$ cat src/rtl/branch_resolve_unit.sv
// branch_resolve_unit: in-order branch prediction queue from ID to MM, registered mispredict flush and redirect.
// Optional BRU_PERF_EN adds resolve/mispredict counters as output ports.
module branch_resolve_unit #(
  parameter int          DEPTH    = 4,
  parameter logic [31:0] FALLTHRU = 32'd8
) (
  input  logic        clk,
  input  logic        resetn,
  input  logic        id_push,
  input  logic        id_pred_taken,
  input  logic [31:0] id_pc,
  input  logic [31:0] id_target,
  input  logic        mm_b,
  input  logic        mm_b_taken,
  output logic        q_full,
  output logic        flush,
  output logic [31:0] redirect_pc,
`ifdef BRU_PERF_EN
  output logic [31:0] perf_resolved,
  output logic [31:0] perf_mispredict,
`endif
  output logic        err
);
  localparam int PW = $clog2(DEPTH);
  localparam int CW = PW + 1;
  logic          pred_q [DEPTH];
  logic [31:0]   pc_q   [DEPTH];
  logic [31:0]   tgt_q  [DEPTH];
  logic [PW-1:0] wr_ptr_q, wr_ptr_d, rd_ptr_q, rd_ptr_d;
  logic [CW-1:0] cnt_q, cnt_d;
  logic          flush_q, flush_d, err_q, err_d;
  logic [31:0]   redirect_q, redirect_d;
  logic          act, empty, push, pop, mis;
  always_comb begin
    act        = !flush_q;
    empty      = cnt_q == '0;
    q_full     = cnt_q == CW'(DEPTH);
    pop        = act && mm_b && !empty;
    mis        = pop && (pred_q[rd_ptr_q] != mm_b_taken);
    push       = act && id_push && (!q_full || pop) && !mis;
    err_d      = err_q || (act && id_push && q_full && !pop) || (act && mm_b && empty);
    flush_d    = mis;
    redirect_d = !mis ? redirect_q : mm_b_taken ? tgt_q[rd_ptr_q] : pc_q[rd_ptr_q] + FALLTHRU;
    wr_ptr_d   = mis ? '0 : wr_ptr_q + PW'(push);
    rd_ptr_d   = mis ? '0 : rd_ptr_q + PW'(pop);
    cnt_d      = mis ? '0 : cnt_q + CW'(push) - CW'(pop);
  end
  // Payload storage needs no reset; the count alone decides what is valid.
  always_ff @(posedge clk) begin
    if (push) begin
      pred_q[wr_ptr_q] <= id_pred_taken;
      pc_q[wr_ptr_q]   <= id_pc;
      tgt_q[wr_ptr_q]  <= id_target;
    end
  end
  always_ff @(posedge clk) begin
    if (!resetn) begin
      wr_ptr_q   <= '0;
      rd_ptr_q   <= '0;
      cnt_q      <= '0;
      flush_q    <= 1'b0;
      redirect_q <= '0;
      err_q      <= 1'b0;
    end else begin
      wr_ptr_q   <= wr_ptr_d;
      rd_ptr_q   <= rd_ptr_d;
      cnt_q      <= cnt_d;
      flush_q    <= flush_d;
      redirect_q <= redirect_d;
      err_q      <= err_d;
    end
  end
  assign flush       = flush_q;
  assign redirect_pc = redirect_q;
  assign err         = err_q;
`ifdef BRU_PERF_EN
  logic [31:0] perf_res_q, perf_mis_q;
  always_ff @(posedge clk) begin
    if (!resetn) begin
      perf_res_q <= '0;
      perf_mis_q <= '0;
    end else begin
      perf_res_q <= perf_res_q + 32'(pop);
      perf_mis_q <= perf_mis_q + 32'(mis);
    end
  end
  assign perf_resolved   = perf_res_q;
  assign perf_mispredict = perf_mis_q;
`endif
endmodule

$ cat config.mk
export PLATFORM = asap7
export DESIGN_NAME = branch_resolve_unit
export DESIGN_NICKNAME = d
export VERILOG_FILES = /design/src/rtl/branch_resolve_unit.sv
export SDC_FILE = /design/constraint.sdc
export NUM_CORES = 1
export LEC_CHECK = 0
export BUFFER_PORTS_ARGS = -buffer_cell BUFx2_ASAP7_75t_R
export CORE_MARGIN = 1
export CORE_UTILIZATION = 61
export CORNER = TC
export CTS_CLUSTER_DIAMETER = 50
export DETAILED_ROUTE_END_ITERATION = 10
export HOLD_SLACK_MARGIN = 10.0
export PLACE_DENSITY = 0.82
export SETUP_SLACK_MARGIN = 40.0
export SYNTH_ARGS = -nofsm -noshare
export SYNTH_HDL_FRONTEND = slang
export SYNTH_SLANG_ARGS = --single-unit
export TNS_END_PERCENT = 50
$ cat constraint.sdc
# times in ps, capacitances in fF
create_clock -name clk -period 553 [get_ports clk]
set_clock_uncertainty 20 [all_clocks]
set_input_delay 0 -clock clk [delete_from_list [all_inputs] [get_ports clk]]
set_output_delay 0 -clock clk [all_outputs]
set_load 0.5 [all_outputs]
== Word level (Yosys, flattened, before mapping) ==
Memory sizes are Yosys's and may differ from the RTL's. A register that Yosys moved wholly into a read port is not among the register bits.
Index checks and enable logic that the tools add are counted.
Widths: inputs -> output; s select.

* Add/subtract/negate cells: 5
* Multipliers: 0
* Divide/modulo/power cells: 0
* Order comparisons: 0
* Equality and inequality tests: 2
* Shift-type cells: 0
* Muxes and demuxes: 6
* Bitwise gates (word level): 1
* Reductions and logical operators: 19

{| class="wikitable"
|+ Operator list
! cell !! number
|-
| $add 32x4->32 const B || 1
|-
| $mux 32 || 1
|-
| $logic_and 1x1->1 || 9
|-
| $mux 2 || 3
|-
| $logic_not 1->1 || 5
|-
| $add 2x1->2 || 2
|-
| $add 3x1->3 || 1
|-
| $eq 3x3->1 const B || 1
|-
| $logic_not 3->1 || 1
|-
| $logic_or 1x1->1 || 3
|-
| $sub 3x1->3 || 1
|-
| $mux 1 || 2
|-
| $reduce_or 2->1 || 1
|-
| $ne 1x1->1 || 1
|-
| $not 1->1 || 1
|}

* Register bits after elaboration: 41
* Bits in latches: 0
* RAM bits: 260
* Memory bits (read-only): 0
* Input bits: 70
* Word-level logic and storage cells: 42
* Memories kept: 3

{| class="wikitable"
|+ Memory list
! name !! words !! bits a word !! read ports !! clocked after Yosys merged registers in !! wr ports !! line !! RTL
|-
| pc_q || 4 || 32 || 1 || 1 || 1 || 27 || <nowiki>logic [31:0] pc_q [DEPTH];</nowiki>
|-
| tgt_q || 4 || 32 || 1 || 1 || 1 || 28 || <nowiki>logic [31:0] tgt_q [DEPTH];</nowiki>
|-
| pred_q || 4 || 1 || 1 || 1 || 1 || 26 || <nowiki>logic pred_q [DEPTH];</nowiki>
|}

== Logic depth before layout (Yosys ltp) ==
Gate-level depths: netlist of the first run.

* Depth after elaboration: 8
* Depth in mapped cells: 13
* Depth with buffers taken out: 11

== Least setup slack after synthesis of the first run ==
Ideal clock, no wire load.

* Kind: reg-to-reg
* Start: register, netlist name rd_ptr_q[1]
* End: register cnt_q[2]
* Data arrival time: 399.2 ps
* Required time: 512.7 ps
* Setup slack: 113.5 ps
* Stages on the path, launching flop included: 14
* Period minus slack after synthesis: 439.5 ps
* Cell sequence: DFFHQNx1 -> BUFx12f -> NAND2x1 -> OA211x2 -> OA21x2 -> OR3x1 -> BUFx3 -> AOI21x1 -> NOR2x1 -> OR2x2 -> FAx1 -> XNOR2x2 -> XNOR2x2 -> AND3x1

{| class="wikitable"
|+ RTL lines
! what !! line !! RTL
|-
| to (signal assigned) || 67 || <nowiki>cnt_q <= cnt_d;</nowiki>
|-
| to (decl) || 30 || <nowiki>logic [CW-1:0] cnt_q, cnt_d;</nowiki>
|}

==> results of run 1 <==
-- Yosys cell counts, types with 2 or more instances --
| cell | instances |
|---|---|
| AO21x2 | 3 |
| OA222x2 | 6 |
| BUFx6f | 7 |
| BUFx12f | 8 |
| XNOR2x2 | 12 |
| NAND2x1 | 106 |
| AND3x1 | 21 |
| AND2x2 | 32 |
| OR3x1 | 17 |
| NOR2x1 | 274 |
| XNOR2x1 | 3 |
| XOR2x2 | 7 |
| OR2x2 | 29 |
| AND5x2 | 2 |
| AO32x1 | 18 |
| BUFx2 | 72 |
| AO21x1 | 320 |
| INVx1 | 140 |
| OA211x2 | 105 |
| BUFx3 | 29 |
| OA21x2 | 25 |
| AOI21x1 | 5 |
| DFFHQNx1 | 301 |
| AND3x2 | 2 |
| AND4x1 | 3 |
| OAI21x1 | 33 |
-- per-layer routing --
layer,vias up,global-route usage,part of all wire
M1,6415,-,-
M2,8759,0.302,0.34
M3,1073,0.288,0.52
M4,137,0.0300,0.12
M5,0,0.0234,0.025
M6,0,0,0
M7,-,0,0
-- state kept, by name, indices dropped and copies added (netlist names) --
register,flops
cnt_q,3
err,1
flush,1
pc_q,128
pred_q,4
rd_ptr_q,2
redirect_pc,32
tgt_q,128
wr_ptr_q,2
-- cells by family (layout without fill, tap and decap cells) --
logic type                 count (synthesis)  count (layout)  share of synthesized area
AOI/OAI and AO/OA                        518             518                      0.251
xor gates and xnor gates                  23              23                     0.0184
adders and majority gates                  1               1                    0.00100
buffers and inverters                    257             857                     0.0839
DFF                                      301             301                      0.431
and+or+nand+nor                          490             490                      0.214
-- worst max-delay path, stage by stage, from the launching register on --
cell,delay [ps]
DFFHQNx3,85
BUFx10,54
NAND2x1,46
OA211x2,36
OA222x2,40
AND5x2,46
AND3x4,32
AND3x2,35
XOR2x1,22
AO21x2,22
-- power breakdown --
part / internal [mW] / switching [mW]
Sequential: 1.23 / 0.236
Clock: 0.290 / 0.233
Combinational: 0.848 / 0.689
-- cell type report --
| cell class | instances | area share |
|---|---|---|
| multi-input cells | 1032 | 0.388 |
| flip-flops and latches | 301 | 0.345 |
| repair buffers | 654 | 0.193 |
| clock buffers | 60 | 0.0342 |
| inverters | 141 | 0.0243 |
| well taps | 134 | 0.0153 |
| clock inverters | 2 | 0.000572 |
-- worst max path at each step --
stage                 endpoint         from  slack (ps)
4_1_cts             pc_q[3][7]  rd_ptr_q[0]          44
6_report       redirect_pc[31]  rd_ptr_q[1]          39
3_5_place_dp      tgt_q[3][27]  rd_ptr_q[0]          83
5_1_grt             pc_q[3][3]  rd_ptr_q[1]          36
3_3_place_gp        pc_q[3][7]  rd_ptr_q[0]          87
2_1_floorplan         cnt_q[2]  rd_ptr_q[1]         113
-- repair_timing --
item | CTS | global route
setup endpoints to repair | 0 | 27
setup buffers | 0 | 2
hold endpoints to repair | 301 | 126
hold buffers | 361 | 165
resized for setup | 0 | 5
==> flow_summary.ini, run 1 <==
[detailed_routing]
routedWlPerCell_um = 2.10
m2_length_um = 1650
drc_errors = 0
wl_m3_um = 2540
wl_m4_um = 567
drt-total-wl_um = 4890
ant_nets = 0
vias_per_cell = 7.05
dr_total_vias = 16400
dr.pass1.iters = 4
drtIter0Drc = 311

[final_layout]
nNetsFinal = 2238
finish.instance_area_um2 = 255
syn2layout_area_growth_pct = 25.1
final_common_cell = BUFx2
finalNonFillerCells = 2324
seq_area_um2 = 87.8
fillers = 1375
diodes = 0
drive_above_1_share = 0.432
multi_input_area_um2 = 98.7
final_util = 0.774
layout_common_cells = 642 x BUFx2, 320 x AO21x1, 299 x DFFHQNx1

[place]
dpl_cell_area_um2 = 207
post-place-cells = 1734
preCtsSetupSlack_ps = 82.7
hpwl_um = 2630
port_buffers = 104
gp_congestion = 0.571

[grt]
grt_pass1_vias = 14400
grt-ovfl-total = 0
grt_max_degree = 130
grt_pass1_wl_um = 7130
grtUsageTotal = 0.133

[logic_synthesis]
synth.top_cell.area_share = 0.431
synth_fp_nets = 1661
synth_flop_cell = DFFHQNx1
ys_seq_area_frac = 0.431
async_flop_share = 0
yosys_warnings = 1
synth_cell_types = 36
synth.largest_area_cell = DFFHQNx1
synth.cell_area_um2 = 204
netlist_instances = 1590
synthTopCellsByArea = DFFHQNx1 43%, AO21x1 14%, NOR2x1 12%
avgSynthCellArea_um2 = 0.128
ys_ff_latch = 301

[sta]
finalSetupViolCount = 0
hold_viol_final = 0
timing.final.max_slew_violations = 0
worst_slack_ps = 38.5
tightest_slew_ps = 218
hold_ws_ps = 12.7
rsz0062_at_grt = false
max_freq_ghz = 1.94
fin_tns_setup_ps = 0
period_needed_ps = 514
slew_headroom = 0.319
fin_crit_sh = 0.930

[worst_setup_path]
critPathLaunchType = flop
end_kind = flop
cp.arrival_ps = 574
r2r_cells = 9
critPathKind = flop to flop
reg2reg_slack_ps = 39
r2r-start = rd_ptr_q[1]
crit_fanout = 129
r2r_end = redirect_pc[31]
timing.critical_path.required_ps = 613

[hold_path]
worstHoldStart = id_pc[9]
hold_depth = 8
min_to = pc_q[0][9]
hp-class = input port to flop

[die]
dieArea_um2 = 411
coreArea_um2 = 329
num_rows = 67
start_util = 0.618
die_y_um = 20.3
ios = 105
die_w_um = 20.3

[clock_tree]
htreeDepth = 2
clkSlewWorstSetupHoldPaths_ps = 17
cts_buffer_depth = 3
cts_tree = done
clk_latency_ps = 98
cts_buffers = 37
root_buffer = BUFx4
cts.sinks = 301

[pwr]
p_leak_nw = 217
vdd.ir_drop.worst_v = 0.00412
power_mw = 3.53
power_density_mw_per_mm2 = 13900

[status]
status = complete, no violations

[flow_run]
cap_violations = 0
Power figures use the tool's default switching activity.
==> run 2: changes to the inputs <==
- CELL_PAD_IN_SITES_DETAIL_PLACEMENT: unset -> 0
- CELL_PAD_IN_SITES_GLOBAL_PLACEMENT: unset -> 1
- CORE_UTILIZATION: 61 -> 49
- PLACE_DENSITY: 0.82 -> unset
- PLACE_DENSITY_LB_ADDON: unset -> 0.05
==> run 2 against run 1 <==
Compared with the run above: global-route usage shrank 2.0 points; routed wire length increased by 0.57%; maximum frequency increased by 5.1%; clock-buffer cell count rose by 6; combinational power about the same; sequential cell count is the same; largest cell class unchanged.
==> flow_summary.ini, run 2 (synthesis gave the netlist of run 1 again) <==
[status]
status = complete, no violations

[detailed_routing]
dr.pass1.iters = 4
wl_m4_um = 331
ant_nets = 0
vias_per_cell = 6.69
dr_total_vias = 16000
drt-total-wl_um = 4920
wl_m3_um = 2400
drc_errors = 0
m2_length_um = 2050
drtIter0Drc = 325
routedWlPerCell_um = 2.06

[final_layout]
fillers = 2308
final_util = 0.630
finish.instance_area_um2 = 259
syn2layout_area_growth_pct = 27.3
final_common_cell = BUFx2
nNetsFinal = 2284
layout_common_cells = 685 x BUFx2, 320 x AO21x1, 299 x DFFHQNx1
drive_above_1_share = 0.445
diodes = 0

[pwr]
power_mw = 3.56
vdd.ir_drop.worst_v = 0.00391
power_density_mw_per_mm2 = 13700
p_leak_nw = 221

[worst_setup_path]
end_kind = flop
reg2reg_slack_ps = 64
critPathLaunchType = flop
critPathKind = flop to flop
cp.arrival_ps = 561
crit_fanout = 82
timing.critical_path.required_ps = 625

[grt]
grt_pass1_vias = 13900
grt-ovfl-total = 0
grt_max_degree = 89
grt_pass1_wl_um = 7290
grtUsageTotal = 0.113

[place]
hpwl_um = 2920
gp_congestion = 0.579
dpl_cell_area_um2 = 208
port_buffers = 104

[die]
coreArea_um2 = 411
die_y_um = 22.4
num_rows = 75
dieArea_um2 = 501
start_util = 0.495
ios = 105
die_w_um = 22.4

[clock_tree]
clk_latency_ps = 99
clkSlewWorstSetupHoldPaths_ps = 15
cts_buffer_depth = 3
cts_tree = done
cts.repair.resized = 0
cts_buffers = 38
htreeDepth = 2
root_buffer = BUFx4
cts.sinks = 301

[sta]
tightest_slew_ps = 191
period_needed_ps = 489
max_freq_ghz = 2.04
rsz0062_at_grt = false
hold_ws_ps = 23.4
fin_crit_sh = 0.885
slew_headroom = 0.403
hold_viol_final = 0
fin_tns_setup_ps = 0
timing.final.max_slew_violations = 0
finalSetupViolCount = 0

[hold_path]
hp-class = input port to flop

[flow_run]
cap_violations = 0
## run 2: cell count changes in the layout (fill, tap and decap cells not counted), sizes merged
cell,previous run,this run
BUF,714,765
INV,143,142
## run 2: path summary, 6_finish.rpt
kind / end / depth (start not counted) / startpoint
min: wr_ptr_q[0] / 8 / id_push
min reg2reg: redirect_pc[21] / 2 / redirect_pc[21]
max: pc_q[3][7] / 10 / rd_ptr_q[1]
max reg2reg: pc_q[3][7] / 10 / rd_ptr_q[1]
## run 2: worst max-delay path: stages, from the launching register on
cell      delay [ps]
DFFHQNx3          98
NAND2x1           25
OA211x2           33
OA21x2            22
OR3x1             30
AND3x2            39
AND3x1            34
BUFx6f            58
NOR2x1            28
AO21x1            27
BUFx2             20
## run 2: cell type report
type                       instances  area, um2  share of cell area
inverter                         141       6.20              0.0239
sequential                       301       87.8               0.339
clock buffer                      66       9.39              0.0362
timing repair buffer             699       52.6               0.203
multi-input combinational       1032       98.7               0.381
tap                              150       4.37              0.0169
clock inverter                     1     0.0729            0.000281
## run 2: repair_timing
action / CTS / global route
setup buffers: 0 / 2
hold buffers: 364 / 206
endpoints found under the setup margin: 0 / 3
hold endpoints to repair: 301 / 146
## run 2: report_power, final
group | internal, mW | switching (mW) | leakage (nW)
Sequential | 1.23 | 0.234 | 68.5
Combinational | 0.874 | 0.672 | 140
Clock | 0.308 | 0.235 | 12.2
Total | 2.41 | 1.14 | 221
## run 2: metal layers
metal  track usage  vias up  share of wire
M2           0.275     8657           0.42
M3           0.230      683           0.49
M1               -     6515              -
M6               0        0              0
M5          0.0226        0          0.027
M4          0.0230      132          0.067
M7               0        -              0
## run 2: metrics by stage
| stage | std cells | worst slack [ps] |
|---|---|---|
| 6_report | 2390 | 63.5 |
| 5_1_grt | 2390 | 58.2 |
| 4_1_cts | 2182 | 57.5 |
| 3_5_place_dp | 1751 | 66.4 |
| 3_3_place_gp | 1751 | 70.0 |
| 2_1_floorplan | 1590 | 113 |
==> run 3: changes to the inputs <==
- CORE_UTILIZATION: 49 -> 50
- CTS_BUF_LIST: unset -> BUFx2_ASAP7_75t_R
- SKIP_CTS_REPAIR_TIMING: unset -> 1
==> run 3 against run 2 <==
Compared with the run above: core utilization down 2.9 points; register-to-register slack worse by 6 ps; non-clock buffer count down 200; the run now ends with negative hold slack unresolved; highest routed layer unchanged.
==> flow_summary.ini, run 3 (synthesis gave the netlist of run 1 again) <==
[die]
coreArea_um2 = 402
start_util = 0.506
die_w_um = 22.2
dieArea_um2 = 492
ios = 105
die_y_um = 22.2
num_rows = 74

[final_layout]
nNetsFinal = 2100
syn2layout_area_growth_pct = 18.8
drive_above_1_share = 0.399
seq_area_um2 = 87.8
multi_input_area_um2 = 98.7
layout_common_cells = 565 x BUFx2, 320 x AO21x1, 299 x DFFHQNx1
finish.instance_area_um2 = 242
fillers = 2248
final_common_cell = BUFx2
diodes = 0

[sta]
max_freq_ghz = 2.02
slew_headroom = 0.291
period_needed_ps = 496
finalSetupViolCount = 0
tightest_slew_ps = 227
hold_ws_ps = -106
fin_crit_sh = 0.897
timing.final.max_slew_violations = 0
rsz0062_at_grt = false
hold_viol_final = 148
fin_tns_setup_ps = 0

[worst_setup_path]
crit_fanout = 130
end_kind = flop
cp.arrival_ps = 571
critPathKind = flop to flop
timing.critical_path.required_ps = 628
critPathLaunchType = flop

[pwr]
vdd.ir_drop.worst_v = 0.00568
p_leak_nw = 201
power_mw = 3.30
power_density_mw_per_mm2 = 13700

[detailed_routing]
ant_nets = 0
drtIter0Drc = 292
routedWlPerCell_um = 2.12
drc_errors = 0
drt-total-wl_um = 4710
vias_per_cell = 6.81
dr_total_vias = 15100
dr.pass1.iters = 4

[clock_tree]
cts.sinks = 301
clk_latency_ps = 111
cts_tree = done
clkSlewWorstSetupHoldPaths_ps = 27
cts_buffers = 54
root_buffer = BUFx2
htreeDepth = 2
cts_buffer_depth = 3

[status]
status = complete, but fails checks
failed_checks = negative hold slack

[place]
dpl_cell_area_um2 = 208
gp_congestion = 0.554
port_buffers = 104
hpwl_um = 2820

[grt]
grt-ovfl-total = 0
grt_max_degree = 131
grt_pass1_wl_um = 6590
grt_pass1_vias = 11900
grtUsageTotal = 0.107

[hold_path]
hp-class = input port to flop

[flow_run]
cap_violations = 0
==> run 3: layout make-up <==
type                       instances  area share
clock buffer                      88      0.0265
timing repair buffer             499       0.157
sequential                       301       0.363
tap                              148      0.0178
inverter                         141      0.0256
multi-input combinational       1032       0.408
clock inverter                     8     0.00199
==> run 3: path summary, 6_finish.rpt <==
kind	from	end	slack (ps)	cells past startpoint
worst min-delay path	id_pc[6]	pc_q[3][6]	-106	2
worst max-delay path	rd_ptr_q[0]	tgt_q[0][26]	57	12
worst max register to register	rd_ptr_q[0]	tgt_q[0][26]	57	12
worst min register to register	redirect_pc[7]	redirect_pc[7]	46	2
==> run 3: through the flow <==
step           cells   util  setup slack, ps
5_1_grt         2217  0.601             53.8
3_3_place_gp    1745  0.516             83.3
4_1_cts         1841  0.533             71.0
3_5_place_dp    1745  0.516             79.4
2_1_floorplan   1590      -              113
6_report        2217  0.601             57.1
==> run 3: where the power goes <==
group          internal, mW  total [mW]  switching (mW)
clock network         0.160       0.399           0.239
logic                 0.800        1.45           0.651
registers              1.22        1.45           0.228
==> run 3: worst max-delay path, cell delays in order (launching register included) <==
cell and delay [ps]:
DFFHQNx3 78, BUFx3 26, OA211x2 40, OA21x2 26, OR3x1 35, BUFx5 40
AND4x1 26, BUFx2 20, AND2x2 23, BUFx24 40, NOR2x1 23, AO21x1 20
BUFx2 18
==> run 3: layer usage <==
| layer | routed length (um) | track usage | vias to the layer above |
|---|---|---|---|
| M5 | 134 | 0.0235 | 0 |
| M1 | - | - | 6158 |
| M2 | 1980 | 0.270 | 8143 |
| M7 | 0 | 0 | - |
| M4 | 387 | 0.0316 | 133 |
| M6 | 0 | 0 | 0 |
| M3 | 2200 | 0.202 | 670 |
